## config.mk

```make
export PLATFORM = asap7
export DESIGN_NAME = fp_accumulator
export DESIGN_NICKNAME = d
export VERILOG_FILES = /design/src/rtl/fp_pkg.sv /design/src/rtl/acc_fifo.sv /design/src/rtl/fp_adder.sv /design/src/rtl/fp_accumulator.sv
export SDC_FILE = /design/constraint.sdc
export NUM_CORES = 1
export LEC_CHECK = 0
export ABC_CLOCK_PERIOD_IN_PS = 3610
export BUFFER_PORTS_ARGS = -buffer_cell BUFx4_ASAP7_75t_R
export CAP_MARGIN = 10
export CORE_ASPECT_RATIO = 1.4
export CORE_MARGIN = 1
export CORE_UTILIZATION = 30
export CORNER = BC
export CTS_BUF_LIST = BUFx4_ASAP7_75t_R BUFx8_ASAP7_75t_R BUFx16f_ASAP7_75t_R
export DETAILED_ROUTE_END_ITERATION = 16
export HOLD_SLACK_MARGIN = 2.0
export SYNTH_ARGS = -nofsm -noshare
export SYNTH_HDL_FRONTEND = slang
export SYNTH_HIERARCHICAL = 1
export SYNTH_MINIMUM_KEEP_SIZE = 0
export SYNTH_SLANG_ARGS = --single-unit
export TNS_END_PERCENT = 10
```

## constraint.sdc

```tcl
# times in ps, capacitances in fF
create_clock -name clk -period 3610 [get_ports clk]
set_input_delay 361 -clock clk [delete_from_list [all_inputs] [get_ports clk]]
set_output_delay 361 -clock clk [all_outputs]
set_load 5 [all_outputs]
```

## src/rtl/fp_pkg.sv

```systemverilog
// Shared constants and FSM state type for the single-precision accumulator path.
package fp_pkg;
  localparam int          FP_W           = 32;
  localparam logic [7:0]  EXP_SPECIAL    = 8'hFF;
  localparam logic [31:0] FP_ZERO        = 32'h0;
  localparam logic [31:0] FP_SPECIAL_OUT = 32'h7FFF_FFFF;

  typedef enum logic {ACC, DONE} state_t;

  function automatic logic is_special(input logic [FP_W-1:0] x);
    return x[30:23] == EXP_SPECIAL;
  endfunction
endpackage

```

## src/rtl/acc_fifo.sv

```systemverilog
// Synchronous FIFO, pointers with an extra wrap bit; no write-through bypass.
module acc_fifo #(
  parameter int DEPTH = 4,
  parameter int W     = 33
) (
  input  logic         clk,
  input  logic         rst,
  input  logic         i_push,
  input  logic [W-1:0] i_data,
  output logic         o_full,
  input  logic         i_pop,
  output logic [W-1:0] o_data,
  output logic         o_empty
);
  localparam int AW = $clog2(DEPTH);

  logic [W-1:0] r_mem [DEPTH];
  logic [AW:0]  r_wr, r_rd;

  assign o_empty = (r_wr == r_rd);
  assign o_full  = (r_wr[AW-1:0] == r_rd[AW-1:0]) && (r_wr[AW] != r_rd[AW]);
  assign o_data  = r_mem[r_rd[AW-1:0]];

  always_ff @(posedge clk or posedge rst) begin
    if (rst) begin
      r_wr <= '0;
      r_rd <= '0;
    end else begin
      if (i_push && !o_full) r_wr <= r_wr + 1'b1;
      if (i_pop && !o_empty) r_rd <= r_rd + 1'b1;
    end
  end

  always_ff @(posedge clk)
    if (i_push && !o_full) r_mem[r_wr[AW-1:0]] <= i_data;
endmodule

```

## src/rtl/fp_adder.sv

```systemverilog
// Combinational single-precision adder: truncating normalisation, Inf/NaN and
// overflow collapse to FP_SPECIAL_OUT, a zero operand passes the other through.
module fp_adder
  import fp_pkg::*;
(
  input  logic [FP_W-1:0] i_a,
  input  logic [FP_W-1:0] i_b,
  output logic [FP_W-1:0] o_sum
);
  logic [FP_W-1:0] w_big, w_small;
  logic [7:0]      w_eb, w_es, w_diff, w_sh;
  logic [23:0]     w_mb, w_ms, w_mal, w_d, w_m;
  logic [24:0]     w_s;
  logic [8:0]      w_e;
  logic [4:0]      w_lz;

  always_comb begin
    o_sum  = FP_ZERO;
    w_big  = i_a;
    w_small = i_b;
    if (i_b[30:0] > i_a[30:0]) begin
      w_big   = i_b;
      w_small = i_a;
    end
    // Denormals use exponent 1 with no hidden bit.
    w_eb   = (w_big[30:23] == 8'd0) ? 8'd1 : w_big[30:23];
    w_es   = (w_small[30:23] == 8'd0) ? 8'd1 : w_small[30:23];
    w_mb   = {w_big[30:23] != 8'd0, w_big[22:0]};
    w_ms   = {w_small[30:23] != 8'd0, w_small[22:0]};
    w_diff = w_eb - w_es;
    w_mal  = (w_diff > 8'd23) ? 24'd0 : (w_ms >> w_diff);
    w_s    = 25'd0;
    w_d    = 24'd0;
    w_lz   = 5'd24;
    w_sh   = 8'd0;
    w_m    = 24'd0;
    w_e    = 9'd0;

    if (w_big[31] == w_small[31]) begin
      w_s = {1'b0, w_mb} + {1'b0, w_mal};
      if (w_s[24]) begin
        w_m = w_s[24:1];
        w_e = {1'b0, w_eb} + 9'd1;
      end else begin
        w_m = w_s[23:0];
        w_e = {1'b0, w_eb};
      end
    end else begin
      w_d = w_mb - w_mal;
      for (int i = 0; i < 24; i++)
        if (w_d[i]) w_lz = 5'(23 - i);
      w_sh = ({3'b0, w_lz} >= w_eb) ? (w_eb - 8'd1) : {3'b0, w_lz};
      w_m  = w_d << w_sh;
      w_e  = {1'b0, w_eb - w_sh};
    end

    if (is_special(i_a) || is_special(i_b))
      o_sum = FP_SPECIAL_OUT;
    else if (i_a[30:0] == 31'd0)
      o_sum = i_b;
    else if (i_b[30:0] == 31'd0)
      o_sum = i_a;
    else if (w_e >= 9'd255)
      o_sum = FP_SPECIAL_OUT;
    else if (w_m == 24'd0)
      o_sum = FP_ZERO;
    else
      o_sum = {w_big[31], (w_m[23] ? w_e[7:0] : 8'd0), w_m[22:0]};
  end
endmodule

```

## src/rtl/fp_accumulator.sv

```systemverilog
// Stream front-end: buffers a packet, folds one element per cycle into a
// running fp sum, and offers total/count/special on a valid/ready output.
module fp_accumulator
  import fp_pkg::*;
#(
  parameter int DEPTH = 4,
  parameter int CNT_W = 16
) (
  input  logic             clk,
  input  logic             rst,
  input  logic             in_valid,
  output logic             in_ready,
  input  logic [31:0]      in_data,
  input  logic             in_last,
  output logic             out_valid,
  input  logic             out_ready,
  output logic [31:0]      out_sum,
  output logic [CNT_W-1:0] out_count,
  output logic             out_special,
  output logic             busy
);
  state_t           r_state, w_nstate;
  logic [FP_W-1:0]  r_acc, w_nacc, w_sum;
  logic [CNT_W-1:0] r_cnt, w_ncnt;
  logic             r_special, w_nspecial;
  logic             w_full, w_empty, w_pop;
  logic [FP_W:0]    w_head;

  acc_fifo #(.DEPTH(DEPTH), .W(FP_W + 1)) u_fifo (
    .clk     (clk),
    .rst     (rst),
    .i_push  (in_valid),
    .i_data  ({in_last, in_data}),
    .o_full  (w_full),
    .i_pop   (w_pop),
    .o_data  (w_head),
    .o_empty (w_empty)
  );

  fp_adder u_add (
    .i_a   (r_acc),
    .i_b   (w_head[FP_W-1:0]),
    .o_sum (w_sum)
  );

  always_ff @(posedge clk or posedge rst) begin
    if (rst) begin
      r_state   <= ACC;
      r_acc     <= FP_ZERO;
      r_cnt     <= '0;
      r_special <= 1'b0;
    end else begin
      r_state   <= w_nstate;
      r_acc     <= w_nacc;
      r_cnt     <= w_ncnt;
      r_special <= w_nspecial;
    end
  end

  always_comb begin
    w_nstate   = r_state;
    w_nacc     = r_acc;
    w_ncnt     = r_cnt;
    w_nspecial = r_special;
    w_pop      = 1'b0;
    case (r_state)
      ACC: if (!w_empty) begin
        w_pop      = 1'b1;
        w_nacc     = w_sum;
        w_ncnt     = (&r_cnt) ? r_cnt : r_cnt + 1'b1;
        w_nspecial = r_special | is_special(w_head[FP_W-1:0]) | is_special(w_sum);
        if (w_head[FP_W]) w_nstate = DONE;
      end
      DONE: if (out_ready) begin
        w_nacc     = FP_ZERO;
        w_ncnt     = '0;
        w_nspecial = 1'b0;
        w_nstate   = ACC;
      end
      default: w_nstate = ACC;
    endcase
  end

  assign in_ready    = !w_full;
  assign out_valid   = (r_state == DONE);
  assign out_sum     = r_acc;
  assign out_count   = r_cnt;
  assign out_special = r_special;
  assign busy        = (r_state == DONE) || (r_cnt != '0);
endmodule

```

==> out/qor.yml, run 1 <==
floorplanning:
  ios: 89
  placementRows: 142
  fp.coreArea_um2: 1050
  die_h_um: 40.5
  fp.dieW_um: 29.5
  initial_utilization_pct: 30.2
  die-area_um2: 1190
synth:
  synth_area_um2: 317
  yosysWarnings: 34
  synth.distinct_cells: 58
  netlist_instances: 2769
  synth_seq_area_share_pct: 18.8
  synth_area_leaders: "DFFHQNx1, AO21x1, NAND2x1"
  synthFlopType: "DFFHQNx1"
  yosys.area.top_type: "DFFHQNx1"
  synth-seq-cells: 188
  syn_avg_cell_area_um2: 0.115
  synth_top_area_share_pct: 12.1
  async_reset_ff_share_pct: 29.8
worst_setup_path:
  cp_slowest_cell: "AOI221x1"
  slowest_delay_ps: 99
  setup.worst_path.start_class: "flip-flop"
  required_ps: 3659
  critPathTopFamily: "compound AO/OA/AOI/OAI gates"
  cp_max_fo: 97
  critPathLaunch: "u_fifo/r_rd[1]"
  end_kind: "flip-flop"
  timing.rr.start: "u_fifo/r_rd[1]"
  critical_path_buf_inv_count: 3
  path_class: "flip-flop to flip-flop"
  crit_path_frequent_cell: "AO21x1"
  worstPathArrival_ps: 1717
route:
  drtPass1Iterations: 6
  wl_m2_um: 3420
  vias: 27200
  drtIter0Drc: 721
  wl_m3_um: 5320
  vias_per_cell: 8.79
  finalWirelength_um: 9950
  ant_nets: 0
  drc: 0
  wl_m4_um: 772
  detail_route.wl_per_cell_um: 3.21
global_route:
  grt_pass1_vias: 23200
  grt_max_degree: 98
  grt_use_total_pct: 9.59
  grt_pass1_wl_um: 14200
  grt_overflow_total: 0
timing:
  report.final.hold_viol_count: 0
  fin_crit_ps: 1669
  rsz0062_at_grt: "no"
  setup_tns_ps: 0
  slew_headroom_pct: -2.73
  clock-skew-final_ps: 14.8
  max_freq_ghz: 0.599
  slew_violations: 17
  period_share_pct: 46.2
  setup_viol: 0
  worst_slew_pin_slew_ps: 329
cts:
  cts_hold_buf: 0
  tritoncts: "built"
  root_buffer: "BUFx8"
  clk_pin_slew_worst_paths_ps: 13
  htree_num_levels: 4
  cts_inserted_buffers: 17
  ctsResizeCount: 0
  clock_sink_count: 188
  cts_setup_buffers: 0
  clockBufferDepth: 2
  worstSkewPairLatency_ps: 68
hold_path:
  worstHoldPathType: "flip-flop to flip-flop"
  hp-start: "out_count[13]"
cells_and_area:
  area_delta_synth_final_pct: 4.43
  num_antenna_cells: 0
  nets: 2774
  nFillCells: 5181
  drive_above_1_share_pct: 31.6
place:
  place_congestion: 0.625
  io_buffers: 88
  dp_hpwl_um: 7640
job:
  max_cap_viol_count: 0
status:
  failed_checks: "max-slew violations"
  status: "finished, violations left"
## stage by stage
step                      area, um2  instances  hold slack, ps  setup WS (ps)  utilization, %
final                           331       3099            43.6           1941            31.5
after global routing            331       3099            44.5           1956            31.5
after CTS                       331       3099            43.5           2046            31.5
after detailed placement        323       3067            43.3           2053            30.7
after global placement          323       3067            42.8           2060            30.7
after floorplan                 320       2823            40.7           2341               -
## sequential cells by signal, summed over array words and instances (netlist names)
register and cells:
out_count 16, out_special 1, out_sum 32, out_valid 1
u_fifo/r_mem 132, u_fifo/r_rd 3, u_fifo/r_wr 3
## layer usage
metal	track usage, %	vias up	share of wire, %
M7	0	-	0
M6	0	0	0
M5	2.92	0	4.4
M4	1.54	231	7.8
M3	21.6	1637	53
M2	20.0	15500	34
M1	-	9907	-
## cells by family after synthesis
kind of cell | after synthesis | share of synthesized area, %
AOI/OAI and AO/OA | 937 | 34.6
xor gates and xnor gates | 119 | 6.04
adders and majority gates | 54 | 2.39
buffers and inverters | 465 | 8.85
DFF | 188 | 18.8
other | 2 | 0.0276
and+or+nand+nor | 1004 | 29.2
## cells in the mapped netlist (3+ instances only)
| library cell | number |
|---|---|
| AND2x2 | 150 |
| AND3x1 | 174 |
| AND4x1 | 69 |
| AND5x1 | 10 |
| AO211x2 | 19 |
| AO21x1 | 289 |
| AO21x2 | 31 |
| AO221x1 | 45 |
| AO222x2 | 5 |
| AO22x1 | 39 |
| AO31x2 | 14 |
| AO32x1 | 61 |
| AO33x2 | 4 |
| AOI211x1 | 25 |
| AOI21x1 | 47 |
| AOI221x1 | 8 |
| AOI22x1 | 10 |
| BUFx2 | 172 |
| BUFx3 | 22 |
| BUFx4f | 4 |
| BUFx6f | 14 |
| DFFASRHQNx1 | 56 |
| DFFHQNx1 | 132 |
| FAx1 | 7 |
| INVx1 | 250 |
| MAJx2 | 47 |
| NAND2x1 | 257 |
| NAND3x1 | 8 |
| NOR2x1 | 67 |
| NOR3x1 | 14 |
| OA211x2 | 102 |
| OA21x2 | 152 |
| OA222x2 | 3 |
| OA22x2 | 21 |
| OA31x2 | 18 |
| OAI21x1 | 33 |
| OAI22x1 | 7 |
| OR2x2 | 38 |
| OR3x1 | 112 |
| OR4x1 | 71 |
| OR5x1 | 25 |
| XNOR2x1 | 3 |
| XNOR2x2 | 98 |
| XOR2x2 | 16 |
## layout by cell type, fill, tap and decap left out, drive strengths merged, types with 4 or more instances in the layout
cell type,Yosys,final
AOI221,8,8
AOI21,47,47
OA211,102,102
AND3,175,175
NAND3,8,8
AO33,4,4
NOR3,14,14
DFFASRHQN,56,56
XOR2,18,18
AO31,14,14
AO22,40,40
XNOR2,101,101
AO221,46,46
OA22,21,21
AND5,10,10
AO21,320,320
AND2,152,152
AOI211,25,25
OA21,152,152
NOR2,68,68
OR3,114,114
TIEHI,2,56
BUF,212,118
AO211,19,19
NAND2,257,257
FA,7,7
MAJ,47,47
OA31,18,18
OR5,25,25
AO222,5,5
AOI22,10,10
INV,253,262
DFFHQN,132,132
OAI21,33,33
AND4,70,70
CKINVDC,0,5
OAI22,7,7
OR4,73,73
OR2,38,38
AO32,61,61
## area by class of cell
type                    count  area (um2)  share of cell area (%)
flip-flops and latches    188        59.7                    18.0
tie cells                  56        2.45                   0.739
clock inverters            14        2.51                   0.757
multi-input cells        2114         229                    69.2
well taps                 356        10.4                    3.13
clock buffers              18        5.63                    1.70
repair buffers            100        10.1                    3.04
inverters                 253        11.1                    3.36
## final timing paths
path	to	slack, ps	cells after the start
min in group asynchronous	u_fifo/r_wr[1]	308	2
min reg2reg	out_count[13]	44	1
max in group asynchronous	out_count[8]	3237	3
max reg2reg	out_special	1941	45
min	out_count[13]	44	1
max	out_special	1941	45
Power of run 1 is left out: the tool's default activity adds up to more than one toggle a clock period on the data nets, which glitch-free logic cannot reach.
==> run 2: changes to the inputs <==
--- a/config.mk
+++ b/config.mk
@@ -5,7 +5,7 @@
 export SDC_FILE = /design/constraint.sdc
 export NUM_CORES = 1
 export LEC_CHECK = 0
-export ABC_CLOCK_PERIOD_IN_PS = 3610
+export ABC_CLOCK_PERIOD_IN_PS = 1500
 export BUFFER_PORTS_ARGS = -buffer_cell BUFx4_ASAP7_75t_R
 export CAP_MARGIN = 10
 export CORE_ASPECT_RATIO = 1.4
==> constraint.sdc (replaced) <==
# times in ps, capacitances in fF
create_clock -name clk -period 1500 [get_ports clk]
set_input_delay 150 -clock clk [delete_from_list [all_inputs] [get_ports clk]]
set_output_delay 150 -clock clk [all_outputs]
set_load 5 [all_outputs]
==> out/qor.yml, run 2 (synthesized netlist as in run 1, its figures left out) <==
timing:
  period_share_pct: 97.6
  report.final.hold_viol_count: 0
  setup_viol: 0
  slew_violations: 0
  rsz0062_at_grt: "no"
  worst_slew_pin_slew_ps: 239
  slew_headroom_pct: 25.3
  clock-skew-final_ps: 9.79
  setup_tns_ps: 0
  fin_crit_ps: 1464
  max_freq_ghz: 0.683
  fin_ws_ps: 36.0
worst_setup_path:
  path_class: "flip-flop to flip-flop"
  worstPathArrival_ps: 1510
  slowest_delay_ps: 75
  crit_path_frequent_cell: "AO21x1"
  critical_path_buf_inv_count: 5
  cp_max_fo: 40
  critPathTopFamily: "compound AO/OA/AOI/OAI gates"
  required_ps: 1546
  setup.worst_path.start_class: "flip-flop"
  end_kind: "flip-flop"
  cp_slowest_cell: "DFFASRHQNx1"
global_route:
  grt_pass1_vias: 23200
  grt_max_degree: 60
  grt_pass1_wl_um: 14000
  grt_overflow_total: 0
  grt_use_total_pct: 9.44
floorplanning:
  initial_utilization_pct: 30.2
  fp.dieW_um: 29.5
  die_h_um: 40.5
  fp.coreArea_um2: 1050
  die-area_um2: 1190
  ios: 89
  placementRows: 142
cts:
  worstSkewPairLatency_ps: 65
  htree_num_levels: 4
  tritoncts: "built"
  clk_pin_slew_worst_paths_ps: 14
  clockBufferDepth: 2
  root_buffer: "BUFx8"
  cts_hold_buf: 0
  clock_sink_count: 188
  cts_inserted_buffers: 17
route:
  vias_per_cell: 8.79
  ant_nets: 0
  drc: 0
  drtIter0Drc: 800
  vias: 27400
  detail_route.wl_per_cell_um: 3.15
  drtPass1Iterations: 4
  finalWirelength_um: 9800
cells_and_area:
  nets: 2791
  area_delta_synth_final_pct: 4.69
  nFillCells: 4948
  num_antenna_cells: 0
  largest_reg_flops: 132
  layout_common_cells: "AO21x1, NAND2x1, INVx1"
  final_common_cell: "AO21x1"
  drive_above_1_share_pct: 32.0
status:
  status: "completed"
hold_path:
  worstHoldPathType: "flip-flop to flip-flop"
place:
  io_buffers: 88
  dp_hpwl_um: 7460
  pre_cts_slack_ps: 31.3
  place_congestion: 0.631
job:
  max_cap_viol_count: 0
run 2: what timing repair did:
action | 4_1_cts | 5_1_grt
gates resized for setup | 0 | 1
setup buffers | 0 | 8
setup endpoints to repair | 0 | 24
run 2: final cells by class:
cell class              instances  area, um2  share of cell area [%]
clock inverters                10       1.41                   0.426
flip-flops and latches        188       59.7                    18.0
multi-input cells            2115        230                    69.1
clock buffers                  20       5.98                    1.80
well taps                     356       10.4                    3.13
repair buffers                116       11.5                    3.48
inverters                     253       11.1                    3.35
tie cells                      56       2.45                   0.737
run 2: final timing paths:
check                      cells after the start        endpoint  slack [ps]      startpoint
max in group asynchronous                      3       out_valid        1317             rst
setup reg to reg                              50     out_special          36  u_fifo/r_rd[0]
min in group asynchronous                      2  u_fifo/r_rd[1]         105             rst
setup / recovery                              50     out_special          36  u_fifo/r_rd[0]
hold reg to reg                                1   out_count[13]          43   out_count[13]
hold / removal                                 1   out_count[13]          43   out_count[13]
run 2: per-layer routing:
layer / vias up / wire [um] / global-route usage [%]
M1: 9942 / - / -
M2: 15300 / 3320 / 19.9
M3: 1897 / 5280 / 21.3
M4: 206 / 875 / 1.78
M5: 6 / 312 / 2.26
M6: 6 / 1 / 0.0157
M7: - / 17 / 0.115
run 2: worst register-to-register path, delay by kind of cell, from the launching register on:
family / cells / stage delay, ps
adder cells (fa/ha/maj): 8 / 179
XOR/XNOR: 2 / 86
buffers and inverters: 5 / 117
AO/OA/AOI/OAI: 24 / 651
flip-flops: 1 / 75
AND/OR/NAND/NOR: 11 / 342
run 2: stage by stage:
step	hold slack, ps	std cells	area [um2]	util [%]
2_1_floorplan	40.7	2823	320	-
3_3_place_gp	43.3	3075	324	30.8
5_1_grt	45.4	3114	332	31.6
3_5_place_dp	43.4	3075	324	30.8
4_1_cts	43.6	3105	331	31.5
6_report	43.5	3114	332	31.6
Power of run 2 is left out for the same reason.
==> run 3: changes to the inputs <==
==> constraint.sdc (replaced) <==
# times in ps, capacitances in fF
create_clock -name clk -period 1500 [get_ports clk]
set_input_delay 75 -clock clk [delete_from_list [all_inputs] [get_ports clk]]
set_output_delay 75 -clock clk [all_outputs]
set_load 5 [all_outputs]
==> out/qor.yml, run 3 (synthesized netlist as in run 1, its figures left out) <==
hold_path:
  worstHoldPathType: "primary input to asynchronous set/reset pin"
place:
  dp_hpwl_um: 7440
  place_congestion: 0.645
  io_buffers: 88
floorplanning:
  die_h_um: 40.5
  placementRows: 142
  fp.dieW_um: 29.5
  die-area_um2: 1190
  fp.coreArea_um2: 1050
  initial_utilization_pct: 30.2
  ios: 89
route:
  top_layer_used: "M7"
  drc: 0
  finalWirelength_um: 9820
  drtIter0Drc: 702
  vias: 27200
  wl_m3_um: 5250
  drtPass1Iterations: 6
  ant_nets: 0
  wl_m4_um: 878
  wl_m2_um: 3310
  detail_route.wl_per_cell_um: 3.15
  vias_per_cell: 8.73
cts:
  clock_sink_count: 188
  root_buffer: "BUFx8"
  clk_pin_slew_worst_paths_ps: 11
  cts_inserted_buffers: 17
  worstSkewPairLatency_ps: 64
  htree_num_levels: 4
  cts_hold_buf: 0
  clockBufferDepth: 2
  tritoncts: "built"
global_route:
  grt_use_total_pct: 9.44
  grt_max_degree: 60
  grt_pass1_vias: 23200
  grt_overflow_total: 0
  grt_pass1_wl_um: 14100
cells_and_area:
  register_area_um2: 59.7
  nFillCells: 5014
  multi_input_area_um2: 230
  layout_common_cells: "AO21x1, NAND2x1, INVx1"
  num_antenna_cells: 0
  nets: 2791
  drive_above_1_share_pct: 32.0
  largest_reg_flops: 132
  area_delta_synth_final_pct: 4.83
  final_common_cell: "AO21x1"
worst_setup_path:
  cp_slowest_cell: "DFFASRHQNx1"
  setup.worst_path.start_class: "flip-flop"
  critical_path_buf_inv_count: 4
  path_class: "flip-flop to flip-flop"
  critPathTopFamily: "compound AO/OA/AOI/OAI gates"
  worstPathArrival_ps: 1522
  crit_path_frequent_cell: "AO21x1"
  required_ps: 1556
  slowest_delay_ps: 71
  cp_max_fo: 29
  end_kind: "flip-flop"
timing:
  slew_headroom_pct: 30.6
  max_freq_ghz: 0.682
  setup_tns_ps: 0
  fin_crit_ps: 1466
  clock-skew-final_ps: 8.40
  slew_violations: 0
  setup_viol: 0
  report.final.hold_viol_count: 0
  worst_slew_pin_slew_ps: 222
  period_share_pct: 97.7
  rsz0062_at_grt: "no"
status:
  status: "completed"
job:
  max_cap_viol_count: 0
==> run 3: cell count changes in the layout (fill, tap and decap cells not counted), moves of 2 or more <==
cell	change
INVx6	-3
BUFx6f	+3
BUFx4	+2
BUFx3	-3
==> run 3: worst paths after layout <==
check | slack [ps] | cells past startpoint | end | start
setup / recovery | 34 | 49 | out_special | u_fifo/r_rd[0]
hold / removal | 28 | 2 | u_fifo/r_wr[1] | rst
setup reg to reg | 34 | 49 | out_special | u_fifo/r_rd[0]
hold reg to reg | 44 | 1 | out_count[3] | out_count[3]
max in group asynchronous | 1394 | 3 | out_sum[18] | rst
min in group clk | 33 | 2 | u_fifo/r_mem[0][8] | in_data[8]
==> run 3: area by class of cell <==
type                    instances  area share [%]
multi-input cells            2115            69.0
flip-flops and latches        188            18.0
repair buffers                116            3.52
inverters                     253            3.34
well taps                     356            3.12
clock buffers                  21            1.81
tie cells                      56           0.736
clock inverters                11           0.482
==> run 3: per-stage QoR <==
stage | cell area [um2] | hold WS, ps | worst slack (ps) | cells | utilization, %
global placement | 324 | 43.0 | 41.1 | 3076 | 30.8
CTS | 332 | 27.0 | 28.6 | 3108 | 31.5
floorplan | 320 | 40.7 | 231 | 2823 | -
global route | 333 | 26.4 | 5.10 | 3116 | 31.6
finish | 333 | 28.4 | 34.4 | 3116 | 31.6
detailed placement | 324 | 43.1 | 36.9 | 3076 | 30.8
==> run 3: metal layers <==
| layer | track usage, % | up-vias |
|---|---|---|
| M2 | 19.7 | 15300 |
| M4 | 1.88 | 211 |
| M5 | 2.59 | 4 |
| M1 | - | 9943 |
| M6 | 0 | 2 |
| M7 | 0 | - |
| M3 | 21.2 | 1778 |
==> run 3: what timing repair did <==
action / in CTS / in global routing
gates resized for setup: 0 / 2
setup endpoints to repair: 0 / 21
setup buffers: 0 / 7
Power of run 3 is left out for the same reason.
